This run uses the IHP SG13G2 PDK with a modified .lib file. The gates' delay, capacitance and power values were changed, so the results differ from those of the original IHP SG13G2. The other PDK files (.lef, .gds, wire RC) are unchanged.

### src/rtl/spi_pkg.sv
// Shared SPI master types and default sizing.
package spi_pkg;

  localparam int unsigned SPI_DATA_WIDTH = 32;
  localparam int unsigned SPI_CLK_DIV    = 4;

  typedef enum logic [1:0] {
    IDLE,
    SETUP,
    TRANSFER,
    FINISH
  } spi_state_t;

endpackage

### src/rtl/spi_master_clk_div.sv
// Divider tick generator: pulses o_tick once every CLK_DIV enabled cycles.
module spi_clk_div
  import spi_pkg::*;
#(
  parameter int unsigned CLK_DIV = SPI_CLK_DIV
) (
  input  logic clock,
  input  logic reset,
  input  logic i_en,
  output logic o_tick
);

  localparam int unsigned   CW   = (CLK_DIV > 1) ? $clog2(CLK_DIV) : 1;
  localparam logic [CW-1:0] LAST = CW'(CLK_DIV - 1);

  logic [CW-1:0] r_cnt;

  // Held at zero while disabled, so every enable window starts a fresh period.
  always_ff @(posedge clock) begin
    if (reset || !i_en) begin
      r_cnt <= '0;
    end else if (r_cnt == LAST) begin
      r_cnt <= '0;
    end else begin
      r_cnt <= r_cnt + CW'(1);
    end
  end

  assign o_tick = i_en && (r_cnt == LAST);

endmodule

### src/rtl/spi_master.sv
// SPI mode-0 master, MSB first, single-word transfers with a setup and finish
// phase of CLK_DIV cycles each around the 2*DATA_WIDTH sclk half-periods.
module spi_master
  import spi_pkg::*;
#(
  parameter int unsigned DATA_WIDTH = SPI_DATA_WIDTH,
  parameter int unsigned CLK_DIV    = SPI_CLK_DIV
) (
  input  logic                  clock,
  input  logic                  reset,
  input  logic                  start,
  input  logic [DATA_WIDTH-1:0] tx_data,
  output logic                  busy,
  output logic                  done,
  output logic [DATA_WIDTH-1:0] rx_data,
  output logic                  sclk,
  output logic                  mosi,
  input  logic                  miso,
  output logic                  cs_n
);

  localparam int unsigned   EW        = $clog2(2 * DATA_WIDTH);
  localparam logic [EW-1:0] LAST_EDGE = EW'(2 * DATA_WIDTH - 1);

  spi_state_t            spi_state;
  logic [DATA_WIDTH-1:0] r_tx;
  logic [DATA_WIDTH-1:0] r_rx;
  logic [DATA_WIDTH-1:0] r_rx_data;
  logic [EW-1:0]         r_edge_cnt;
  logic                  r_sclk;
  logic                  r_cs_n;
  logic                  r_busy;
  logic                  r_done;
  logic                  w_div_en;
  logic                  w_tick;
  logic                  w_rise;
  logic                  w_fall;

  assign w_div_en = (spi_state != IDLE);

  spi_clk_div #(
    .CLK_DIV(CLK_DIV)
  ) u_clk_div (
    .clock (clock),
    .reset (reset),
    .i_en  (w_div_en),
    .o_tick(w_tick)
  );

  // A tick in TRANSFER toggles sclk; the current level tells which edge it makes.
  assign w_rise = w_tick && (spi_state == TRANSFER) && !r_sclk;
  assign w_fall = w_tick && (spi_state == TRANSFER) &&  r_sclk;

  always_ff @(posedge clock) begin
    if (reset) begin
      spi_state  <= IDLE;
      r_tx       <= '0;
      r_rx       <= '0;
      r_rx_data  <= '0;
      r_edge_cnt <= '0;
      r_sclk     <= 1'b0;
      r_cs_n     <= 1'b1;
      r_busy     <= 1'b0;
      r_done     <= 1'b0;
    end else begin
      r_done <= 1'b0;
      case (spi_state)
        IDLE: begin
          if (start) begin
            r_tx       <= tx_data;
            r_rx       <= '0;
            r_edge_cnt <= '0;
            r_cs_n     <= 1'b0;
            r_busy     <= 1'b1;
            spi_state  <= SETUP;
          end
        end
        SETUP: begin
          if (w_tick) spi_state <= TRANSFER;
        end
        TRANSFER: begin
          if (w_rise) begin
            r_sclk     <= 1'b1;
            r_edge_cnt <= r_edge_cnt + EW'(1);
            r_rx       <= {r_rx[DATA_WIDTH-2:0], miso};
          end else if (w_fall) begin
            r_sclk     <= 1'b0;
            r_edge_cnt <= r_edge_cnt + EW'(1);
            if (r_edge_cnt == LAST_EDGE) begin
              spi_state <= FINISH;
            end else begin
              r_tx <= {r_tx[DATA_WIDTH-2:0], 1'b0};
            end
          end
        end
        FINISH: begin
          if (w_tick) begin
            spi_state <= IDLE;
            r_cs_n    <= 1'b1;
            r_busy    <= 1'b0;
            r_done    <= 1'b1;
            r_rx_data <= r_rx;
          end
        end
        default: spi_state <= IDLE;
      endcase
    end
  end

  assign busy    = r_busy;
  assign done    = r_done;
  assign rx_data = r_rx_data;
  assign sclk    = r_sclk;
  assign cs_n    = r_cs_n;
  assign mosi    = r_tx[DATA_WIDTH-1];

endmodule

### config.mk
export PLATFORM = ihp-sg13g2
export DESIGN_NAME = spi_master
export DESIGN_NICKNAME = d
export VERILOG_FILES = /design/src/rtl/spi_pkg.sv /design/src/rtl/spi_master_clk_div.sv /design/src/rtl/spi_master.sv
export SDC_FILE = /design/constraint.sdc
export NUM_CORES = 1
export LEC_CHECK = 0
export CAP_MARGIN = 20
export CORE_MARGIN = 25
export CORE_UTILIZATION = 35
export DETAILED_ROUTE_END_ITERATION = 8
export DONT_BUFFER_PORTS = 1
export LIB_FILES = /design/modified/sg13g2_stdcell_typ_1p20V_25C.lib
export PLACE_DENSITY = 0.58
export SLEW_MARGIN = 20
export SYNTH_ARGS = -nofsm -noshare
export SYNTH_HDL_FRONTEND = slang
export SYNTH_SLANG_ARGS = --single-unit
### constraint.sdc
create_clock -name clock -period 4.2 [get_ports clock]
set_input_delay 0.42 -clock clock [delete_from_list [all_inputs] [get_ports clock]]
set_output_delay 0.42 -clock clock [all_outputs]
set_load 0.005 [all_outputs]
### ihp-sg13g2_excerpts/config.mk
# From ihp-sg13g2/config.mk (excerpt)
# The design's config.mk overrides what is set with ?=.
export DONT_USE_CELLS += \
sg13g2_lgcp_1 \
sg13g2_sighold \
sg13g2_slgcp_1 \
sg13g2_dfrbp_2
export CORE_MARGIN ?= 17.5
export PLACE_DENSITY ?= 0.65
export MIN_ROUTING_LAYER    ?= Metal2
export MAX_ROUTING_LAYER    ?= Metal5
### ihp-sg13g2_excerpts/tech.lef
# From ihp-sg13g2/lef/sg13g2_tech.lef (excerpt)
LAYER Metal1
  TYPE ROUTING ;
  DIRECTION HORIZONTAL ;
  PITCH 0.42 ;
  WIDTH 0.16 ;
END Metal1
LAYER Metal2
  TYPE ROUTING ;
  DIRECTION VERTICAL ;
  PITCH 0.48 ;
  WIDTH 0.20 ;
END Metal2
LAYER Metal3
  TYPE ROUTING ;
  DIRECTION HORIZONTAL ;
  PITCH 0.42 ;
  WIDTH 0.20 ;
END Metal3
LAYER Metal4
  TYPE ROUTING ;
  DIRECTION VERTICAL ;
  PITCH 0.48 ;
  WIDTH 0.20 ;
END Metal4
LAYER Metal5
  TYPE ROUTING ;
  DIRECTION HORIZONTAL ;
  PITCH 0.42 ;
  WIDTH 0.20 ;
END Metal5
# From ihp-sg13g2/lef/sg13g2_stdcell.lef (excerpt)
SITE CoreSite
  CLASS CORE ;
  SIZE 0.48 BY 3.78 ;
END CoreSite
### ihp-sg13g2_excerpts/setRC.tcl
# From ihp-sg13g2/setRC.tcl (excerpt)
# Resistance in kohm and capacitance in pF, per um of wire. Final timing uses extracted values instead.
set_layer_rc -layer Metal2 -resistance 2.53519E-03 -capacitance 1.69121E-04
set_layer_rc -layer Metal3 -resistance 1.54329E-03 -capacitance 1.82832E-04
set_layer_rc -layer Metal4 -resistance 6.31424E-04 -capacitance 1.66454E-04
set_layer_rc -layer Metal5 -resistance 6.84051E-04 -capacitance 8.57431E-05
set_wire_rc -signal -resistance 2.07259E-03 -capacitance 1.73072E-04
set_wire_rc -clock -resistance 2.48603E-03 -capacitance 1.44812E-04
### ihp-sg13g2_excerpts/modified/cells.lib
/* Modified .lib (not the original IHP SG13G2 values) */
/* An excerpt, not the whole library; the values are the modified ones that the flow read. It holds,
   for a selection of cell families, the type with the most total area after synthesis of the first
   run. Some cells of the worst setup path after synthesis of the first run are included. Delay
   tables are given for some arcs of that path, cut to the rows and columns near its slews and
   loads. The other tables are samples, cut to their first index points. Everything else is left
   out. */
/* /design/modified/sg13g2_stdcell_typ_1p20V_25C.lib (modified) */
library (sg13g2_stdcell_typ_1p20V_25C) {
  delay_model : table_lookup;
  capacitive_load_unit (1,pf);
  leakage_power_unit : "1pW";
  time_unit : "1ns";
  voltage_unit : "1V";
  nom_voltage : 1.2;
  power_lut_template (POWER_7x7ds1) {
    variable_1 : input_transition_time;
    variable_2 : total_output_net_capacitance;
  }
  lu_table_template (TIMING_DELAY_7x7ds1) {
    variable_1 : input_net_transition;
    variable_2 : total_output_net_capacitance;
  }
  power_lut_template (passive_POWER_7x1ds1) {
    variable_1 : input_transition_time;
  }
  cell (sg13g2_a21oi_1) {
    area : 9.072;
    cell_leakage_power : 115.622;
    pin (Y) {
      direction : "output";
      function : "!((A1*A2)+B1)";
      internal_power () {
        related_pin : "B1";
        rise_power (POWER_7x7ds1) {
          index_1 ("0.0186, 0.0966");
          index_2 ("0.001, 0.0234, 0.039");
          values ( \
            "0.00284417, 0.00341164, 0.00335929", \
            "0.00276878, 0.00309601, 0.00315693" \
          );
        }
      }
    }
    pin (A1) {
      direction : "input";
      capacitance : 0.00358656;
      rise_capacitance : 0.00355324;
      fall_capacitance : 0.00361988;
    }
    pin (A2) {
      direction : "input";
      capacitance : 0.00362889;
      rise_capacitance : 0.00368403;
      fall_capacitance : 0.00357376;
    }
    pin (B1) {
      direction : "input";
      capacitance : 0.00342517;
      rise_capacitance : 0.00350907;
      fall_capacitance : 0.00334127;
    }
  }
  cell (sg13g2_a21oi_2) {
    area : 14.5152;
    pin (Y) {
      direction : "output";
      function : "!((A1*A2)+B1)";
      timing () {
        related_pin : "A1";
        timing_sense : negative_unate;
        timing_type : combinational;
        cell_fall (TIMING_DELAY_7x7ds1) {
          index_1 ("0.0186, 0.0966, 0.174");
          index_2 ("0.001, 0.0468");
          values ( \
            "0.0685796, 0.253895", \
            "0.121075, 0.333754", \
            "0.153264, 0.403729" \
          );
        }
      }
      timing () {
        related_pin : "A2";
        timing_sense : negative_unate;
        timing_type : combinational;
        cell_rise (TIMING_DELAY_7x7ds1) {
          index_1 ("0.174, 0.3294");
          index_2 ("0.001, 0.0468");
          values ( \
            "0.179617, 0.468713", \
            "0.218582, 0.562134" \
          );
        }
      }
    }
    pin (A1) {
      direction : "input";
      capacitance : 0.00691752;
      rise_capacitance : 0.00685215;
      fall_capacitance : 0.00698287;
    }
    pin (A2) {
      direction : "input";
      capacitance : 0.00723553;
      rise_capacitance : 0.00734392;
      fall_capacitance : 0.00712715;
    }
    pin (B1) {
      direction : "input";
      capacitance : 0.00671173;
      rise_capacitance : 0.00688016;
      fall_capacitance : 0.00654329;
    }
  }
  cell (sg13g2_and2_1) {
    area : 9.072;
    cell_leakage_power : 183.021;
    pin (X) {
      direction : "output";
      function : "(A*B)";
      timing () {
        related_pin : "A";
        timing_sense : positive_unate;
        timing_type : combinational;
        cell_rise (TIMING_DELAY_7x7ds1) {
          index_1 ("0.0186, 0.0966");
          index_2 ("0.001, 0.0234, 0.039");
          values ( \
            "0.110054, 0.224236, 0.296783", \
            "0.163489, 0.279287, 0.351708" \
          );
        }
      }
    }
    pin (A) {
      direction : "input";
      capacitance : 0.0022883;
      rise_capacitance : 0.00228993;
      fall_capacitance : 0.00228667;
    }
    pin (B) {
      direction : "input";
      capacitance : 0.00228251;
      rise_capacitance : 0.00233055;
      fall_capacitance : 0.00223447;
    }
  }
  cell (sg13g2_buf_1) {
    area : 7.2576;
    cell_leakage_power : 81.6346;
    pin (X) {
      direction : "output";
      function : "A";
    }
    pin (A) {
      direction : "input";
      capacitance : 0.0024671;
      rise_capacitance : 0.00249908;
      fall_capacitance : 0.00243511;
    }
  }
  cell (sg13g2_buf_8) {
    area : 23.5872;
    pin (X) {
      direction : "output";
      function : "A";
      timing () {
        related_pin : "A";
        timing_sense : positive_unate;
        timing_type : combinational;
        cell_rise (TIMING_DELAY_7x7ds1) {
          index_1 ("0.0186, 0.0966, 0.174, 0.3294, 0.6408");
          index_2 ("0.001, 0.1872");
          values ( \
            "0.0899513, 0.207225", \
            "0.150822, 0.269989", \
            "0.190424, 0.312752", \
            "0.247689, 0.377202", \
            "0.326643, 0.471542" \
          );
        }
      }
    }
    pin (A) {
      direction : "input";
      capacitance : 0.0093367;
      rise_capacitance : 0.00949265;
      fall_capacitance : 0.00918076;
    }
  }
  cell (sg13g2_dfrbpq_1) {
    area : 48.9888;
    cell_leakage_power : 755.564;
    pin (Q) {
      direction : "output";
      function : "IQ";
      timing () {
        related_pin : "CLK";
        timing_sense : non_unate;
        timing_type : rising_edge;
        cell_rise (TIMING_DELAY_7x7ds1) {
          index_1 ("0.0186, 0.0966, 0.174");
          index_2 ("0.001, 0.0234");
          values ( \
            "0.165691, 0.234849", \
            "0.205516, 0.275284", \
            "0.232725, 0.302365" \
          );
        }
      }
    }
    pin (CLK) {
      direction : "input";
      capacitance : 0.00335131;
      rise_capacitance : 0.00359291;
      fall_capacitance : 0.00306944;
      internal_power () {
        rise_power (passive_POWER_7x1ds1) {
          index_1 ("0.0186, 0.0966, 0.174");
          values ( \
            "0.020547, 0.0198285, 0.0198776" \
          );
        }
      }
    }
    pin (D) {
      direction : "input";
      capacitance : 0.00171774;
      rise_capacitance : 0.00170553;
      fall_capacitance : 0.00172996;
    }
    pin (RESET_B) {
      direction : "input";
      capacitance : 0.00615486;
      rise_capacitance : 0.00616687;
      fall_capacitance : 0.00614484;
    }
    ff (IQ,IQN) {
      clear : "RESET_B'";
      clocked_on : "CLK";
      next_state : "D";
    }
  }
  cell (sg13g2_inv_1) {
    area : 5.4432;
    cell_leakage_power : 90.7246;
    pin (Y) {
      direction : "output";
      function : "!(A)";
      timing () {
        related_pin : "A";
        timing_sense : negative_unate;
        timing_type : combinational;
        cell_rise (TIMING_DELAY_7x7ds1) {
          index_1 ("0.0186, 0.0966, 0.174");
          index_2 ("0.001, 0.0234, 0.039");
          values ( \
            "0.027968, 0.11546, 0.174266", \
            "0.0541734, 0.173235, 0.234385", \
            "0.0672646, 0.219001, 0.287282" \
          );
        }
      }
    }
    pin (A) {
      direction : "input";
      capacitance : 0.00240866;
      rise_capacitance : 0.00245213;
      fall_capacitance : 0.0023652;
    }
  }
  cell (sg13g2_mux2_1) {
    area : 18.144;
    cell_leakage_power : 209.388;
    pin (X) {
      direction : "output";
      function : "(!S*A0)+(S*A1)";
      timing () {
        related_pin : "A0";
        timing_sense : positive_unate;
        timing_type : combinational;
        cell_rise (TIMING_DELAY_7x7ds1) {
          index_1 ("0.0186, 0.0966, 0.174");
          index_2 ("0.001, 0.0234, 0.039");
          values ( \
            "0.110423, 0.209128, 0.27117", \
            "0.16006, 0.25923, 0.321407", \
            "0.193837, 0.294255, 0.356633" \
          );
        }
      }
    }
    pin (A0) {
      direction : "input";
      capacitance : 0.00280836;
      rise_capacitance : 0.00285124;
      fall_capacitance : 0.00276546;
    }
    pin (A1) {
      direction : "input";
      capacitance : 0.00291346;
      rise_capacitance : 0.00295617;
      fall_capacitance : 0.00287074;
    }
    pin (S) {
      direction : "input";
      capacitance : 0.00510081;
      rise_capacitance : 0.00514756;
      fall_capacitance : 0.00505407;
    }
  }
  cell (sg13g2_nand2_1) {
    area : 7.2576;
    cell_leakage_power : 117.806;
    pin (Y) {
      direction : "output";
      function : "!(A*B)";
      internal_power () {
        related_pin : "B";
        rise_power (POWER_7x7ds1) {
          index_1 ("0.0186, 0.0966, 0.174");
          index_2 ("0.001, 0.0234");
          values ( \
            "0.00214833, 0.00231082", \
            "0.00198032, 0.00216089", \
            "0.00210844, 0.00209298" \
          );
        }
      }
    }
    pin (A) {
      direction : "input";
      capacitance : 0.00242418;
      rise_capacitance : 0.00245922;
      fall_capacitance : 0.00238914;
    }
    pin (B) {
      direction : "input";
      capacitance : 0.00250162;
      rise_capacitance : 0.00260067;
      fall_capacitance : 0.00240257;
    }
  }
  cell (sg13g2_nand4_1) {
    area : 10.8864;
    pin (Y) {
      direction : "output";
      function : "!(A*B*C*D)";
      timing () {
        related_pin : "B";
        timing_sense : negative_unate;
        timing_type : combinational;
        cell_fall (TIMING_DELAY_7x7ds1) {
          index_1 ("0.0186, 0.0966, 0.174");
          index_2 ("0.001, 0.0234");
          values ( \
            "0.0776333, 0.271626", \
            "0.105844, 0.306535", \
            "0.125934, 0.339639" \
          );
        }
      }
    }
    pin (A) {
      direction : "input";
      capacitance : 0.00241167;
      rise_capacitance : 0.00243807;
      fall_capacitance : 0.00238525;
    }
    pin (B) {
      direction : "input";
      capacitance : 0.00252869;
      rise_capacitance : 0.00260986;
      fall_capacitance : 0.0024475;
    }
    pin (C) {
      direction : "input";
      capacitance : 0.00254442;
      rise_capacitance : 0.00263627;
      fall_capacitance : 0.00245256;
    }
    pin (D) {
      direction : "input";
      capacitance : 0.00251945;
      rise_capacitance : 0.00262187;
      fall_capacitance : 0.00241703;
    }
  }
  cell (sg13g2_nor3_2) {
    area : 16.3296;
    cell_leakage_power : 131.854;
    pin (Y) {
      direction : "output";
      function : "!(A+B+C)";
      timing () {
        related_pin : "B";
        timing_sense : negative_unate;
        timing_type : combinational;
        cell_rise (TIMING_DELAY_7x7ds1) {
          index_1 ("0.0186, 0.0966, 0.174, 0.3294");
          index_2 ("0.001, 0.0468");
          values ( \
            "0.0828128, 0.344826", \
            "0.114232, 0.382065", \
            "0.13287, 0.415584", \
            "0.155926, 0.479585" \
          );
        }
      }
    }
    pin (A) {
      direction : "input";
      capacitance : 0.00581729;
      rise_capacitance : 0.00575085;
      fall_capacitance : 0.00588372;
    }
    pin (B) {
      direction : "input";
      capacitance : 0.00580932;
      rise_capacitance : 0.00580765;
      fall_capacitance : 0.00581097;
    }
    pin (C) {
      direction : "input";
      capacitance : 0.00562757;
      rise_capacitance : 0.00580058;
      fall_capacitance : 0.00545455;
    }
  }
  cell (sg13g2_o21ai_1) {
    area : 9.072;
    cell_leakage_power : 168.431;
    pin (Y) {
      direction : "output";
      function : "!((A1+A2)*B1)";
      timing () {
        related_pin : "A1";
        timing_sense : negative_unate;
        timing_type : combinational;
        cell_rise (TIMING_DELAY_7x7ds1) {
          index_1 ("0.0186, 0.0966, 0.174");
          index_2 ("0.001, 0.0234, 0.039");
          values ( \
            "0.118309, 0.39582, 0.585842", \
            "0.168766, 0.453177, 0.643699", \
            "0.201575, 0.502264, 0.693484" \
          );
        }
      }
    }
    pin (A1) {
      direction : "input";
      capacitance : 0.00380985;
      rise_capacitance : 0.00391452;
      fall_capacitance : 0.00370518;
    }
    pin (A2) {
      direction : "input";
      capacitance : 0.00377488;
      rise_capacitance : 0.00398612;
      fall_capacitance : 0.00356364;
    }
    pin (B1) {
      direction : "input";
      capacitance : 0.00362688;
      rise_capacitance : 0.00372857;
      fall_capacitance : 0.00352519;
    }
  }
  cell (sg13g2_or2_1) {
    area : 9.072;
    cell_leakage_power : 108.001;
    pin (X) {
      direction : "output";
      function : "(A+B)";
      timing () {
        related_pin : "A";
        timing_sense : positive_unate;
        timing_type : combinational;
        cell_rise (TIMING_DELAY_7x7ds1) {
          index_1 ("0.0186, 0.0966, 0.174");
          index_2 ("0.001, 0.0234, 0.039");
          values ( \
            "0.0834227, 0.181065, 0.245346", \
            "0.138425, 0.236841, 0.301201", \
            "0.173896, 0.273599, 0.337897" \
          );
        }
      }
    }
    pin (A) {
      direction : "input";
      capacitance : 0.00246875;
      rise_capacitance : 0.0024593;
      fall_capacitance : 0.00247819;
    }
    pin (B) {
      direction : "input";
      capacitance : 0.00229712;
      rise_capacitance : 0.00234896;
      fall_capacitance : 0.00224527;
    }
  }
  cell (sg13g2_tiehi) {
    area : 7.2576;
    cell_leakage_power : 76.0666;
    pin (L_HI) {
      direction : "output";
      function : "1";
    }
  }
  cell (sg13g2_xnor2_1) {
    area : 14.5152;
    cell_leakage_power : 231.773;
    pin (Y) {
      direction : "output";
      function : "!(A^B)";
      timing () {
        related_pin : "A";
        timing_sense : non_unate;
        timing_type : combinational;
        cell_rise (TIMING_DELAY_7x7ds1) {
          index_1 ("0.0186, 0.0966");
          index_2 ("0.001, 0.0234, 0.039");
          values ( \
            "0.0875777, 0.300128, 0.444919", \
            "0.13192, 0.351919, 0.497295" \
          );
        }
      }
    }
    pin (A) {
      direction : "input";
      capacitance : 0.00550935;
      rise_capacitance : 0.00554188;
      fall_capacitance : 0.00547683;
    }
    pin (B) {
      direction : "input";
      capacitance : 0.00498654;
      rise_capacitance : 0.00500742;
      fall_capacitance : 0.00496567;
    }
  }
}
The following results are with the modified .lib, not the original.
# Cells and area after synthesis of the first run, for the excerpt's cell types

Cells by type:

| library cell     | number | total area (µm²) |
|---|---|---|
| dfrbpq_1         | 110    | 5388.8 |
| nand2_1          | 102    | 740.3 |
| a21oi_1          | 71     | 644.1 |
| mux2_1           | 33     | 598.8 |
| nor3_2           | 32     | 522.5 |
| a21oi_2          | 31     | 450.0 |
| and2_1           | 35     | 317.5 |
| buf_1            | 24     | 174.2 |
| buf_8            | 7      | 165.1 |
| nand4_1          | 6      | 65.3 |
| o21ai_1          | 5      | 45.4 |
| xnor2_1          | 2      | 29.0 |
| inv_1            | 4      | 21.8 |
| or2_1            | 2      | 18.1 |
| tiehi            | 1      | 7.3 |
| other types (16) | 119    | 1219.9 |
| all cells        | 584    | 10408.0 |

# Cell delays on the worst setup path before layout of the first run

Ideal clock, no wire load.

Path type: flip-flop to flip-flop
Launch clock arrival: 0.0000 ns

Arc by arc:

| library cell | arc    | transitions | slew at the input (ns) | load (pF) | arc delay (ns) | arrival at the output (ns) |
|---|---|---|---|---|---|---|
| dfrbpq_1     | CLK->Q | rise->rise  | 0.0000                 | 0.0095    | 0.1824         | 0.1824 |
| buf_8        | A->X   | rise->rise  | 0.0527                 | 0.0180    | 0.1274         | 0.3097 |
| nand4_1      | B->Y   | rise->fall  | 0.0388                 | 0.0135    | 0.1942         | 0.5039 |
| a21oi_2      | A2->Y  | fall->rise  | 0.2039                 | 0.0320    | 0.3901         | 0.8940 |
| buf_8        | A->X   | rise->rise  | 0.3231                 | 0.0685    | 0.2922         | 1.1862 |
| a21oi_2      | A1->Y  | rise->fall  | 0.0939                 | 0.0058    | 0.1415         | 1.3277 |
| nor3_2       | B->Y   | fall->rise  | 0.0968                 | 0.0017    | 0.1184         | 1.4461 |

Arrival: 1.4461 ns
Required time: 4.0532 ns
Path slack: 2.6071 ns

The following results are with the modified .lib, not the original.
==> results of run 1 <==
==> per-layer routing <==
metal   vias to the layer above  wire [µm]
Metal5                        -         12
Metal4                        2        258
Metal3                       64       7780
Metal2                     1851      10400
Metal1                     2256          -
==> stage by stage <==
step / setup WS, ns / std cells
detailed placement: 1.49 / 688
finish: 1.45 / 707
CTS: 1.45 / 707
global route: 1.17 / 707
global placement: 1.59 / 688
floorplan: 2.61 / 693
==> sequential cells by signal (all words and copies together), names as in the netlist <==
name,count
cs_n,1
done,1
r_edge_cnt,6
busy,1
spi_state,2
r_rx,32
rx_data,32
sclk,1
r_tx,32
u_clk_div.r_cnt,2
==> placed cells by master (no fill, tap or decap), types with 6 or more instances in the layout <==
cell type and count:
dfrbpq_1 110, tiehi 110, nand2_1 102, a21oi_1 71, buf_1 51, nor3_1 38
and2_1 35, mux2_1 33, nor3_2 32, a22oi_1 32, a21oi_2 31, buf_16 16
nor2_1 9, nand4_1 6
==> how the worst max path moves through the flow <==
stage | start | endpoint | slack, ns
2_1_floorplan | spi_state[1] | r_tx[10] | 2.61
3_3_place_gp | spi_state[1] | r_rx[20] | 1.59
3_5_place_dp | spi_state[1] | r_rx[17] | 1.49
4_1_cts | spi_state[1] | r_rx[17] | 1.45
5_1_grt | spi_state[1] | r_rx[0] | 1.17
6_report | spi_state[1] | r_rx[17] | 1.45
==> synthesized netlist by cell type, types with 11 or more instances <==
cell and instances:
a22oi_1 32, a21oi_2 31, mux2_1 33, and2_1 35, nor3_2 32, buf_1 24
buf_2 14, nor3_1 38, buf_4 11, dfrbpq_1 110, nand2_1 102, a21oi_1 71
==> final cells by class <==
type | instances | area (µm²) | area share [%]
sequential | 110 | 5390 | 46.0
multi-input combinational | 413 | 4370 | 37.2
tie | 110 | 798 | 6.81
clock buffer | 19 | 778 | 6.64
timing repair buffer | 51 | 370 | 3.16
inverter | 4 | 21.8 | 0.186
==> where the power goes <==
part / internal (mW) / total [mW] / switching (mW)
clock: 0.646 / 0.974 / 0.326
sequential: 2.67 / 2.68 / 0.0135
combinational: 0.0440 / 0.0986 / 0.0545
==> logic make-up after synthesis <==
family	count (synthesis)
other	1
muxes	33
xor gates and xnor gates	3
buffers and inverters	60
and+or+nand+nor	235
DFF	110
AOI/OAI and AO/OA	142
==> qor.txt, run 1 <==
Sum Neg Setup Slack: 0 ns
Most used routing layer in global routing: Metal2
Synth Instances: 584
Share of the synthesized area in the top cell type: 51.8%
HP Start: reset
RSZ-0062 raised after global routing: no
Hold crit path type: in2reg
Critical Path Source Type: flop
Synth warnings: 1
Crit-path cells: buf_1 -> nand3_1 -> nor3_2 -> buf_1 -> buf_1 -> a22oi_1 -> a21oi_1
Routed WL per cell: 26.1 µm
Fmax: 0.364 GHz
Max-fanout violation count: 1
Final #Nets: 743
Worst skew pair latency: 0.54 ns
Failing checks: hold timing, fanout limit
Global-route usage over all layers: 5.16%
Simple-gate share of the synthesized area: 21.1%
Tcrit/Tclk final: 65.4%
CTS resizes: 0
PortBufs: 0
# setup viols final: 0
Pwr/cell area: 321 mW/mm²
Synth unique cells: 31
Vias per cell: 5.90
Largest area contributor in the netlist: dfrbpq_1
Hold Vio Cnt, Final: 62
Routed via count: 4173
Max clock buf depth: 2
Worst EP required: 4.58 ns
Post-DP Area: 0.0109 mm²
Mux contribution to synthesized area: 5.75%
Leakage power: 1480 nW
CTS Hold Buffers Added: 0
Worst-path clk slew: 0.06 ns
Synth-to-Final Area Change: 12.6%
Final hold slack: -0.0321 ns
DRC errors left: 0
Seq/Total Area, Yosys: 51.8%
Largest family of logic cells by synthesized area: simple AND/OR/NAND/NOR gates
DRT iter0 DRCs: 287
Gr ovfl total: 0
CP Max Fanout: 8
Slew Limit Fails: 0
Vias in the first global route: 4308
CP max-delay cell: buf_1
Max_cap viols: 0
Initial core utilization: 35.6%
Num CTS Buffers: 17
Well-Tap Cells: 0
Rows: 45
Worst vdd ir: 12.7 mV
Crit path top cell by count: buf_1
WP data arrival: 3.13 ns
Synth Register Bits: 110
Drt first pass iters: 4
Crit path largest cell delay: 0.41 ns
Status: complete, but fails checks
I/O pin total: 73
R2R Path Start: spi_state[1]
Share of cells above drive strength 1: 11.7%
Slew headroom: 70.8%
Minimum clock period: 2.75 ns
Xor and xnor area share after synthesis: 0.418%
ANT cells: 0
Routed Antenna Nets: 0
Final Skew: 0.00454 ns
Crit path max-delay family: buffers and inverters
RD Place Congestion: 0.484
Final instance area: 0.0117 mm²
R2R depth: 7
Core Util, Final: 40.1%
Compound-Gate Fraction of Synth Area: 14.7%
Metal3 Resource Use GR: 7.74%
Detailed Place HPWL: 13800 µm
First-pass GRT wire length: 29300 µm
FF-to-FF setup slack: 1.45 ns
Hold path cells: 1
Metal2 GRT Util: 13.6%
Critical path class: reg2reg
CTS Sinks: 110
Critical path depth: 7
Post-synth top flop: dfrbpq_1
Die Y: 222 µm
CP Capture Type: flop
Worst slew pin tran: 0.731 ns
Synth area leaders: dfrbpq_1 (52%), nand2_1 (7.1%), a21oi_1 (6.2%)
Core Area: 0.0292 mm²
Initial antenna violation count: 0
Post-Syn Area per Cell: 17.8 µm²
Grt Metal4 use: 0%
# fillers: 1797
Die ar.: 0.0495 mm²
Terminus of the critical flop-to-flop path: r_rx[17]
Total length of routed wires: 18500 µm
CTS tree: built
Synth Cell Area: 0.0104 mm²
Die width: 222 µm
Worst path bufs/invs: 3
Pwr Total: 3.76 mW
Clock H-tree levels: 4
Largest net degree at the start of global routing: 109
Setup Fix Bufs, Post-CTS: 0
Clk root buf: buf_8
Hold EP: rx_data[13]
No activity file was read; power rests on OpenSTA's default activity.
==> run 2: changes to the inputs <==
--- a/config.mk
+++ b/config.mk
@@ -11,7 +11,7 @@
 export DETAILED_ROUTE_END_ITERATION = 8
 export DONT_BUFFER_PORTS = 1
 export LIB_FILES = /design/modified/sg13g2_stdcell_typ_1p20V_25C.lib
-export PLACE_DENSITY = 0.58
+export PLACE_DENSITY = 0.6
 export SLEW_MARGIN = 20
 export SYNTH_ARGS = -nofsm -noshare
 export SYNTH_HDL_FRONTEND = slang
==> constraint.sdc (replaced) <==
create_clock -name clock -period 2.4 [get_ports clock]
set_input_delay 0.24 -clock clock [delete_from_list [all_inputs] [get_ports clock]]
set_output_delay 0.24 -clock clock [all_outputs]
set_load 0.005 [all_outputs]
The following results are with the modified .lib, not the original.
==> qor.txt, run 2 (same netlist as run 1, synthesis figures left out) <==
ANT cells: 0
Hold Vio Cnt, Final: 0
Synth-to-Final Area Change: 20.8%
Worst-path clk slew: 0.06 ns
Rows: 45
CP Max Fanout: 7
Post-DP Area: 0.0110 mm²
Final #Nets: 793
Fmax: 0.454 GHz
Most frequent cells in the layout: dfrbpq_1 (110), tiehi (110), nand2_1 (102)
Share of cells above drive strength 1: 13.2%
Clk root buf: buf_8
RD Place Congestion: 0.473
Max-fanout violation count: 2
First-pass GRT wire length: 30300 µm
Sum Neg Setup Slack: 0 ns
Worst slew pin tran: 0.608 ns
Final hold slack: 0.00993 ns
Status: complete, but fails checks
Detailed Place HPWL: 13700 µm
Final Skew: 0.00913 ns
Leakage power: 1420 nW
Gr ovfl total: 0
PortBufs: 0
Global-route usage over all layers: 5.30%
Minimum clock period: 2.20 ns
Clock H-tree levels: 4
Slew Limit Fails: 0
Core Area: 0.0292 mm²
Initial core utilization: 35.6%
WP data arrival: 2.62 ns
Wire length on Metal3: 7990 µm
Wire length on Metal4: 230 µm
Die Y: 222 µm
Tcrit/Tclk final: 91.8%
Sw Ratio: 10.9%
Largest net degree at the start of global routing: 109
Routed via count: 4314
CTS Sinks: 110
Worst vdd ir: 4.38 mV
Die ar.: 0.0495 mm²
# setup viols final: 0
Pwr Total: 6.64 mW
Num CTS Buffers: 17
Max clock buf depth: 2
Worst skew pair latency: 0.54 ns
Critical Path Source Type: flop
Pwr/cell area: 528 mW/mm²
Vias in the first global route: 4566
Pint: 5.91 mW
Initial antenna violation count: 0
Logic pwr share: 3.4%
Sw power: 0.722 mW
Die width: 222 µm
DRC errors left: 0
Routed WL per cell: 25.5 µm
Hold crit path type: in2reg
Worst EP required: 2.81 ns
Max_cap viols: 0
Failing checks: fanout limit
Vias per cell: 5.70
CTS tree: built
Clock power share: 25.8%
Slew headroom: 75.8%
Well-Tap Cells: 0
Final instance area: 0.0126 mm²
Sequential power share: 70.8%
DRT iter0 DRCs: 253
Critical path class: reg2reg
Metal2 Wirelength: 11100 µm
Total length of routed wires: 19300 µm
Drt first pass iters: 4
DP Worst Slack: 0.243 ns
RSZ-0062 raised after global routing: no
Routed Antenna Nets: 0
Setup ws final: 0.198 ns
CP Capture Type: flop
I/O pin total: 73
run 2: cell count changes in the layout (fill, tap and decap cells not counted), sizes merged:
cell         previous run  this run
dlygate4sd3             0        43
buf                    70        77
run 2: critical path, cell delays in order (launching register included):
cell,delay (ns)
dfrbpq_1,0.27
nand3_1,0.28
or2_2,0.40
buf_4,0.22
buf_1,0.21
nor2_1,0.09
dlygate4sd3_1,0.61
run 2: through the flow:
stage / util [%] / instances
after floorplan: - / 693
after global placement: 37.7 / 691
after detailed placement: 37.7 / 691
after CTS: 41.6 / 732
after global routing: 43.0 / 757
final: 43.0 / 757
run 2: path summary, 6_finish.rpt:
| path | start | endpoint | slack, ns | cells after the start |
|---|---|---|---|---|
| worst max-delay path | u_clk_div.r_cnt[0] | done | 0.20 | 6 |
| worst min-delay path | reset | r_edge_cnt[1] | 0.01 | 3 |
| worst max register to register | u_clk_div.r_cnt[0] | done | 0.20 | 6 |
| worst min register to register | r_tx[24] | r_tx[24] | 0.40 | 2 |
run 2: cell type report:
class | instances | area (µm²)
fillers | 1737 | 16700
flip-flops and latches | 110 | 5390
multi-input cells | 413 | 4370
repair buffers | 101 | 1210
tie cells | 110 | 798
clock buffers | 19 | 778
inverters | 4 | 21.8
run 2: power groups by stage:
stage | Clock (mW) | Sequential (mW) | Combinational (mW)
3_5_place_dp | 0 | 4.78 | 0.170
4_1_cts | 1.75 | 4.70 | 0.176
2_1_floorplan | 0 | 4.77 | 0.175
3_3_place_gp | 0 | 4.78 | 0.165
5_1_grt | 1.82 | 4.70 | 0.247
6_report | 1.71 | 4.70 | 0.224
run 2: timing repair:
action / in CTS / in global routing
setup endpoints to repair: 0 / 17
endpoints found under the hold margin: 105 / 83
hold buffers: 22 / 22
setup buffers: 0 / 3
gates resized for setup: 0 / 4
run 2: routing by layer:
metal   share of wire (%)  global-route usage [%]
Metal4                1.2                  0.0359
Metal3                 41                    8.05
Metal2                 57                    13.7
Metal5                  0                       0
==> run 3: changes to the inputs <==
--- a/config.mk
+++ b/config.mk
@@ -10,6 +10,7 @@
 export CORE_UTILIZATION = 35
 export DETAILED_ROUTE_END_ITERATION = 8
 export DONT_BUFFER_PORTS = 1
+export GPL_TIMING_DRIVEN = 0
 export LIB_FILES = /design/modified/sg13g2_stdcell_typ_1p20V_25C.lib
 export PLACE_DENSITY = 0.6
 export SLEW_MARGIN = 20
The following results are with the modified .lib, not the original.
==> qor.txt, run 3 (same netlist as run 1, synthesis figures left out) <==
HP Start: tx_data[23]
CTS Sinks: 110
Fmax: 0.456 GHz
I/O pin total: 73
Hold EP: r_tx[23]
Well-Tap Cells: 0
Sum Neg Setup Slack: 0 ns
Max clock buf depth: 2
Die ar.: 0.0495 mm²
Largest net degree at the start of global routing: 17
Gr ovfl total: 0
Max-fanout violation count: 1
Minimum clock period: 2.19 ns
Final hold slack: 0.0232 ns
Terminus of the critical flop-to-flop path: r_tx[4]
Routed Antenna Nets: 0
DRT iter0 DRCs: 264
Worst EP required: 2.79 ns
Wire length on Metal4: 608 µm
Post-DP Area: 0.0115 mm²
Synth-to-Final Area Change: 21.1%
Failing checks: fanout limit
Vias in the first global route: 4673
RD Place Congestion: 0.476
CP Capture Type: flop
Status: complete, but fails checks
Share of cells above drive strength 1: 15.8%
CP Max Fanout: 8
WP data arrival: 2.59 ns
Worst slew pin tran: 0.515 ns
Leakage power: 1410 nW
Routed WL per cell: 26.5 µm
R2R depth: 8
Tcrit/Tclk final: 91.4%
Die Y: 222 µm
Slew headroom: 79.5%
Pwr/cell area: 527 mW/mm²
Final #Nets: 815
Clk root buf: buf_8
Wire length on Metal3: 8670 µm
Drt first pass iters: 4
Most frequent cells in the layout: dfrbpq_1 (110), tiehi (110), nand2_1 (102)
RSZ-0062 raised after global routing: no
Critical path class: reg2reg
Pwr Total: 6.65 mW
Hold crit path type: in2reg
Hold Vio Cnt, Final: 0
Rows: 45
# setup viols final: 0
Final Skew: 0.00969 ns
Slew Limit Fails: 0
Vias per cell: 5.83
ANT cells: 0
Global-route usage over all layers: 5.69%
Max_cap viols: 0
Routed via count: 4545
Setup ws final: 0.207 ns
Worst-path clk slew: 0.06 ns
Placed insts: 741
CTS tree: built
FF-to-FF setup slack: 0.21 ns
R2R Path Start: spi_state[1]
Initial core utilization: 35.6%
Core Area: 0.0292 mm²
Clock H-tree levels: 4
Critical Path Source Type: flop
DP Worst Slack: -0.120 ns
Core Util, Final: 43.1%
Fin cells: 779
Worst vdd ir: 11.5 mV
Worst skew pair latency: 0.54 ns
First-pass GRT wire length: 32100 µm
Initial antenna violation count: 0
Die width: 222 µm
Num CTS Buffers: 17
Metal2 Wirelength: 11400 µm
PortBufs: 0
Final instance area: 0.0126 mm²
DRC errors left: 0
Hold path cells: 3
Detailed Place HPWL: 16100 µm
Total length of routed wires: 20600 µm
==> run 3: cell count changes in the layout (fill, tap and decap cells not counted) <==
cell	before	now
a21oi_1	70	71
a21oi_2	32	31
buf_1	43	69
buf_16	17	16
buf_2	9	22
buf_4	7	13
buf_8	1	8
dlygate4sd3_1	43	14
or2_1	1	2
or2_2	1	0
==> run 3: metal layers <==
metal / global-route usage [%] / vias up / part of all wire [%]
Metal5: 0 / - / 0
Metal4: 0.251 / 0 / 2.9
Metal3: 8.50 / 99 / 42
Metal2: 14.7 / 2051 / 55
Metal1: - / 2395 / -
==> run 3: cell type report <==
cell class                 count  area, µm²
clock buffer                  19        778
buffer                        56        626
tie                          110        798
inverter                       4       21.8
fill                        1770      16600
timing repair buffer          67        628
sequential                   110       5390
multi-input combinational    413       4370
==> run 3: worst max-delay path, stage by stage, from the launching register on <==
cell	delay [ns]
dfrbpq_1	0.21
buf_8	0.13
buf_2	0.15
buf_1	0.37
buf_1	0.32
buf_2	0.31
mux2_1	0.30
nor3_1	0.17
nor3_2	0.08
==> run 3: repair_timing <==
item / in CTS / in global routing
setup buffers: 2 / 3
pin swaps: 1 / 1
endpoints found under the setup margin: 24 / 52
gates resized for setup: 0 / 6
hold endpoints to repair: 12 / 2
hold buffers: 12 / 2
==> run 3: worst max-delay path by stage <==
stage,from,slack (ns),depth (start not counted),to
floorplan,spi_state[1],0.81,6,r_tx[10]
global placement,sclk,0.52,5,r_tx[6]
detailed placement,sclk,-0.12,6,r_tx[12]
CTS,spi_state[1],0.02,8,r_tx[4]
global route,spi_state[1],0.008,9,r_rx[13]
finish,spi_state[1],0.21,8,r_tx[4]
==> run 3: where the power goes <==
group | switching (mW) | internal [mW]
Clock | 0.577 | 1.13
Sequential | 0.0225 | 4.67
Combinational | 0.130 | 0.111
Total | 0.729 | 5.92
